$ cat src/rtl/mc_sched_pkg.sv
// rtl/mc_sched_pkg.sv - shared state types and default sizes for the MC job scheduler
package mc_sched_pkg;

  typedef enum logic [1:0] {
    EXP_IDLE = 2'd0,
    EXP_RUN  = 2'd1,
    EXP_FULL = 2'd2
  } exp_state_t;

  typedef enum logic {
    CORE_IDLE = 1'b0,
    CORE_RUN  = 1'b1
  } core_state_t;

  localparam int EXP_MU_N_DEF    = 3;
  localparam int EXP_SIGMA_N_DEF = 3;
  localparam int CORE_N_DEF      = 2;
  localparam int SEL_W_DEF       = 2;

endpackage

$ cat src/rtl/mc_done_collector.sv
// rtl/mc_done_collector.sv - accumulates per-unit done pulses, flags completion and repeats
module mc_done_collector #(
  parameter int W = 2
) (
  input  logic         i_clk,
  input  logic         i_rst_n,
  input  logic         i_en,
  input  logic         i_clr,
  input  logic [W-1:0] i_done,
  output logic         o_all,
  output logic         o_dup
);

  logic [W-1:0] r_mask;
  logic [W-1:0] w_done;

  assign w_done = i_en ? i_done : '0;
  // Completion counts bits arriving this cycle so the stage can advance on the next edge.
  assign o_all  = i_en && (&(r_mask | w_done));
  assign o_dup  = |(r_mask & w_done);

  always_ff @(posedge i_clk or negedge i_rst_n) begin
    if (!i_rst_n) begin
      r_mask <= '0;
    end else if (i_clr) begin
      r_mask <= '0;
    end else begin
      r_mask <= r_mask | w_done;
    end
  end

endmodule

$ cat src/rtl/mc_job_scheduler.sv
// rtl/mc_job_scheduler.sv - exp/core stage FSMs with ping-pong table bank for the MC pipeline
module mc_job_scheduler
  import mc_sched_pkg::*;
#(
  parameter int EXP_MU_N    = EXP_MU_N_DEF,
  parameter int EXP_SIGMA_N = EXP_SIGMA_N_DEF,
  parameter int CORE_N      = CORE_N_DEF,
  parameter int SEL_W       = SEL_W_DEF
) (
  input  logic              CLK,
  input  logic              iRstN,
  input  logic              iOptionValid,
  output logic              oOptionAck,
  output logic              oExpStart,
  input  logic              iExpMuDone,
  input  logic              iExpSigmaDone,
  output logic [SEL_W-1:0]  oExpMuSel,
  output logic [SEL_W-1:0]  oExpSigmaSel,
  output logic              oWrBank,
  output logic              oCoreStart,
  input  logic [CORE_N-1:0] iCoreDone,
  output logic              oExpBusy,
  output logic              oCoreBusy,
  output logic              oResultValid,
  output logic              oOverrun
);

  exp_state_t       r_exp_state;
  core_state_t      r_core_state;
  logic             r_pending;
  logic             r_opt_ack;
  logic             r_exp_start;
  logic             r_core_start;
  logic             r_result_valid;
  logic             r_wr_bank;
  logic             r_overrun;
  logic [SEL_W-1:0] r_mu_sel;
  logic [SEL_W-1:0] r_sigma_sel;

  logic             w_exp_run;
  logic             w_core_run;
  logic             w_exp_all;
  logic             w_exp_dup;
  logic             w_core_all;
  logic             w_core_dup;
  logic             w_err;
  logic             w_launch;

  assign w_exp_run  = (r_exp_state == EXP_RUN);
  assign w_core_run = (r_core_state == CORE_RUN);
  assign w_launch   = (r_exp_state == EXP_IDLE) && (r_pending || iOptionValid);

  mc_done_collector #(.W(2)) u_exp_done (
    .i_clk   (CLK),
    .i_rst_n (iRstN),
    .i_en    (w_exp_run),
    .i_clr   (w_exp_all),
    .i_done  ({iExpSigmaDone, iExpMuDone}),
    .o_all   (w_exp_all),
    .o_dup   (w_exp_dup)
  );

  mc_done_collector #(.W(CORE_N)) u_core_done (
    .i_clk   (CLK),
    .i_rst_n (iRstN),
    .i_en    (w_core_run),
    .i_clr   (w_core_all),
    .i_done  (iCoreDone),
    .o_all   (w_core_all),
    .o_dup   (w_core_dup)
  );

  assign w_err = (iOptionValid && r_pending)
               || ((iExpMuDone || iExpSigmaDone) && !w_exp_run)
               || w_exp_dup
               || ((|iCoreDone) && !w_core_run)
               || w_core_dup;

  always_ff @(posedge CLK or negedge iRstN) begin
    if (!iRstN) begin
      r_exp_state    <= EXP_IDLE;
      r_core_state   <= CORE_IDLE;
      r_pending      <= 1'b0;
      r_opt_ack      <= 1'b0;
      r_exp_start    <= 1'b0;
      r_core_start   <= 1'b0;
      r_result_valid <= 1'b0;
      r_wr_bank      <= 1'b0;
      r_overrun      <= 1'b0;
      r_mu_sel       <= '0;
      r_sigma_sel    <= '0;
    end else begin
      r_opt_ack      <= 1'b0;
      r_exp_start    <= 1'b0;
      r_core_start   <= 1'b0;
      r_result_valid <= 1'b0;
      if (w_err) begin
        r_overrun <= 1'b1;
      end

      if (w_launch) begin
        r_pending <= 1'b0;
      end else if (iOptionValid) begin
        r_pending <= 1'b1;
      end

      case (r_exp_state)
        EXP_IDLE: begin
          if (w_launch) begin
            r_exp_state <= EXP_RUN;
            r_exp_start <= 1'b1;
            r_opt_ack   <= 1'b1;
            r_mu_sel    <= '0;
            r_sigma_sel <= '0;
          end
        end
        EXP_RUN: begin
          if (w_exp_all) begin
            r_exp_state <= EXP_FULL;
            r_mu_sel    <= '0;
            r_sigma_sel <= '0;
          end else begin
            r_mu_sel    <= (r_mu_sel == SEL_W'(EXP_MU_N - 1)) ? '0 : r_mu_sel + 1'b1;
            r_sigma_sel <= (r_sigma_sel == SEL_W'(EXP_SIGMA_N - 1)) ? '0 : r_sigma_sel + 1'b1;
          end
        end
        EXP_FULL: begin
          // Hand-off: the finished bank goes to the cores, generators move to the other bank.
          if (r_core_state == CORE_IDLE) begin
            r_exp_state  <= EXP_IDLE;
            r_core_start <= 1'b1;
            r_wr_bank    <= ~r_wr_bank;
          end
        end
        default: begin
          r_exp_state <= EXP_IDLE;
        end
      endcase

      case (r_core_state)
        CORE_IDLE: begin
          if (r_exp_state == EXP_FULL) begin
            r_core_state <= CORE_RUN;
          end
        end
        CORE_RUN: begin
          if (w_core_all) begin
            r_core_state   <= CORE_IDLE;
            r_result_valid <= 1'b1;
          end
        end
        default: begin
          r_core_state <= CORE_IDLE;
        end
      endcase
    end
  end

  assign oOptionAck   = r_opt_ack;
  assign oExpStart    = r_exp_start;
  assign oCoreStart   = r_core_start;
  assign oResultValid = r_result_valid;
  assign oWrBank      = r_wr_bank;
  assign oOverrun     = r_overrun;
  assign oExpMuSel    = r_mu_sel;
  assign oExpSigmaSel = r_sigma_sel;
  assign oExpBusy     = w_exp_run;
  assign oCoreBusy    = w_core_run;

endmodule

$ cat config.mk
export PLATFORM = ihp-sg13g2
export DESIGN_NAME = mc_job_scheduler
export DESIGN_NICKNAME = d
export VERILOG_FILES = /design/src/rtl/mc_sched_pkg.sv /design/src/rtl/mc_done_collector.sv /design/src/rtl/mc_job_scheduler.sv
export SDC_FILE = /design/constraint.sdc
export NUM_CORES = 1
export LEC_CHECK = 0
export BUFFER_PORTS_ARGS = -buffer_cell sg13g2_buf_4
export CORE_AREA = 18 18 81 84
export CTS_BUF_LIST = sg13g2_buf_8
export DETAILED_ROUTE_END_ITERATION = 8
export DIE_AREA = 0 0 99 102
export GPL_ROUTABILITY_DRIVEN = 0
export PLACE_DENSITY = 0.65
export SYNTH_ARGS = -nofsm -noshare
export SYNTH_HDL_FRONTEND = slang
export SYNTH_SLANG_ARGS = --single-unit
$ cat constraint.sdc
create_clock -name CLK -period 1.5 [get_ports CLK]
set_input_delay 0.15 -clock CLK [delete_from_list [all_inputs] [get_ports CLK]]
set_output_delay 0.15 -clock CLK [all_outputs]
set_load 0.005 [all_outputs]
==> out/qor.csv <==
stage,metric,value,unit
run_status,outcome,"complete, no violations",
cells_and_area,area growth from synthesis to layout,31.14,%
worst_setup_path,CP Buf/Inv Count,2,
cells_and_area,"most common cell after layout, fill and taps aside",buf_4,
timing,# setup viols final,0,
timing,worst-margin pin slew,0.2396,ns
floorplanning,die height,102,um
worst_setup_path,Worst R2R Path Depth,4,
grt,initial antenna violation count,0,
floorplanning,Initial Utilization,32.26,%
detailed_routing,routed wl Metal4,20,um
timing,Slew HR,90.44,%
timing,max-fanout violation count,0,
clocking,H-tree levels,2,
worst_setup_path,RR Startpoint,r_exp_state[1],
placement,worst slack at placement,0.6980,ns
timing,Slew Limit Fails,0,
worst_setup_path,CP Class,reg -> out,
detailed_routing,drt wl/cell,23.43,um
power_and_ir_drop,P_leak,157.3,nW
worst_setup_path,CP peak stage delay,0.19,ns
timing,fmax,1145,MHz
detailed_routing,Pre-Repair DR Iteration Count,4,
floorplanning,io pins,19,
detailed_routing,DRT iter0 DRCs,16,
detailed_routing,Metal3 routed WL,887,um
detailed_routing,Post-Route WL,2179,um
logic_synthesis,"Cell Area, Synth",1294,um^2
detailed_routing,Metal2 Routed Length,1272,um
placement,IO buf count,18,
detailed_routing,drc violations,0,
detailed_routing,Vias,523,
power_and_ir_drop,pwr dens,1023,nW/um^2
clocking,# resized after CTS,0,
cells_and_area,Layout Nets,99,
cells_and_area,filler cell count,243,
min_path,HP Class,in -> async,
cells_and_area,layout cell share with drive strength beyond 1,29.03,%
timing,Clock Skew,0.0006533,ns
grt,first-pass GRT wire length,3477,um
timing,setup TNS,0,ns
detailed_routing,post-route ant nets,0,
placement,hpwl dp,1659,um
clocking,"Clk Latency, worst-skew pair",0.14,ns
power_and_ir_drop,overall power,0.001736,W
worst_setup_path,Worst setup EP type,primary output,
timing,post-route worst setup slack,0.6265,ns
cells_and_area,register area,832.8,um^2
placement,placed cell count,85,
grt,total track usage,3.390,%
logic_synthesis,Synth Area per Inst,19.60,um^2
worst_setup_path,CP required,1.35,ns
timing,Tmin final,0.8735,ns
cells_and_area,footprint of the multi-input gates,442.7,um^2
worst_setup_path,Crit path max-delay family,buffers and inverters,
grt,vias in the first global route,589,
clocking,cts hold-fix bufs,0,
grt,largest net degree at the start of global routing,9,
cells_and_area,ANT cells,0,
clocking,CTS tree,done,
floorplanning,tap cells,0,
floorplanning,Die ar.,10100,um^2
floorplanning,die width,99,um
logic_synthesis,Yosys warnings,1,
clocking,CTS buffer count,5,
worst_setup_path,Slowest cell on crit path,dfrbpq_1,
timing,Tcrit/Tclk final,58.23,%
worst_setup_path,r2r endpoint,oExpMuSel[0],
timing,Fin Hold WS,0.2021,ns
logic_synthesis,Seq cells post-synth,17,
grt,grt total ovfl,0,
job,Max-cap violations,0,
clocking,CTS root buffer,buf_8,
timing,RSZ-0062 raised after global routing,false,
logic_synthesis,Post-Syn Nets,73,
timing,Final Hold Viols,0,
power_and_ir_drop,Max rail drop VDD,6.977,mV
worst_setup_path,kind of start point of the critical path,flop,
clocking,total setup buffers inserted after CTS,0,
logic_synthesis,Mapped Cells,66,
worst_setup_path,CP max FO,6,
floorplanning,core area,4010,um^2
cells_and_area,fin cells,93,
clocking,clock buffer depth,2,
worst_setup_path,CP arrival,0.72,ns
cells_and_area,most frequent cells in the layout,"buf_4 (18), dfrbpq_1 (17), a21oi_1 (8), nor2_1 (8), o21ai_1 (6)",
worst_setup_path,CP cell instances,"nand2b_1, inv_1, buf_4",
logic_synthesis,post-synthesis sequential area ratio,64.38,%
clocking,Sink Count,17,
logic_synthesis,"Distinct cells, synth",20,
floorplanning,row cnt,17,
worst_setup_path,FF-to-FF setup slack,0.70,ns
detailed_routing,via/cell ratio,5.624,
clocking,"CTS clk-pin slew, worst paths",0.02,ns
## worst reg2reg max path, stage delays in order (launching register included)
cell and delay [ns]:
dfrbpq_1 0.19, nand2b_1 0.14, a21o_2 0.20, nor3_2 0.07, a21o_1 0.08
## per-layer routing
| layer | vias to the layer above | share of wire [%] | global-route usage [%] |
|---|---|---|---|
| Metal5 | - | 0 | 0 |
| Metal4 | 0 | 0.92 | 0 |
| Metal3 | 2 | 41 | 5.017 |
| Metal2 | 227 | 58 | 8.933 |
| Metal1 | 294 | - | - |
## cells in the mapped netlist
cell type  number  area, um^2
nand2_1         3       21.77
o21ai_1         6       54.43
and2_1          1       9.072
a21oi_1         8       72.58
a22oi_1         1       10.85
nor2b_1         1       9.072
nor3_1          1       9.072
or2_2           1       10.89
nor3_2          2       32.66
a21o_2          1       14.52
nand3_1         1       9.072
or2_1           2       18.14
a21o_1          3       38.10
dfrbpq_1       17       832.8
inv_1           2       10.89
nor2_1          8       58.06
nand2b_1        5       45.36
and4_1          1       14.52
buf_1           1       7.258
xor2_1          1       14.52
## flip-flops by register name (all words and copies together), names as in the netlist
register / cells
oExpStart: 1
u_core_done.r_mask: 2
oOverrun: 1
oWrBank: 1
oCoreBusy: 1
oExpSigmaSel: 2
oResultValid: 1
oCoreStart: 1
r_pending: 1
oExpMuSel: 2
u_exp_done.r_mask: 2
r_exp_state: 2
## area by class of cell
class	instances	share of cell area, %
Clock buffer	5	6.952
Clock inverter	3	0.9626
Inverter	2	0.6417
Multi-Input combinational cell	46	26.10
Sequential cell	17	49.09
Timing Repair Buffer	20	16.26
## where the power goes
group / switching (W) / internal [W] / total, W
sequential: 0.0000892 / 0.000865 / 0.000954
combinational: 0.000171 / 0.000232 / 0.000403
clock: 0.000127 / 0.000251 / 0.000379
total: 0.000388 / 0.00135 / 0.00174
## logic make-up (layout without fill, tap and decap cells)
family                 after synthesis  count (layout)  synth area share [%]
AO/OA/AOI/OAI                       19              19                 14.72
XOR/XNOR                             1               1                 1.122
buffers and inverters                3              30                 1.403
flip-flops                          17              17                 64.38
AND/OR/NAND/NOR                     26              26                 18.37
## worst max-delay path by stage
stage                         startpoint               to  slack (ns)  depth (start not counted)
detailed placement            iExpMuDone  oExpSigmaSel[0]        0.70                          5
global placement              iExpMuDone  oExpSigmaSel[0]        0.72                          5
CTS                       r_exp_state[0]         oExpBusy        0.62                          3
global route              r_exp_state[0]         oExpBusy        0.57                          3
finish                    r_exp_state[1]         oExpBusy        0.63                          3
floorplan           u_exp_done.r_mask[0]     oExpMuSel[0]        0.77                          4
## stage by stage
stage | utilization, % | instance area [um^2]
2_1_floorplan | - | 1294
3_3_place_gp | 38.96 | 1562
3_5_place_dp | 38.96 | 1562
4_1_cts | 42.31 | 1696
5_1_grt | 42.31 | 1696
6_report | 42.31 | 1696
Note: power is estimated with default switching activity, not from simulation.
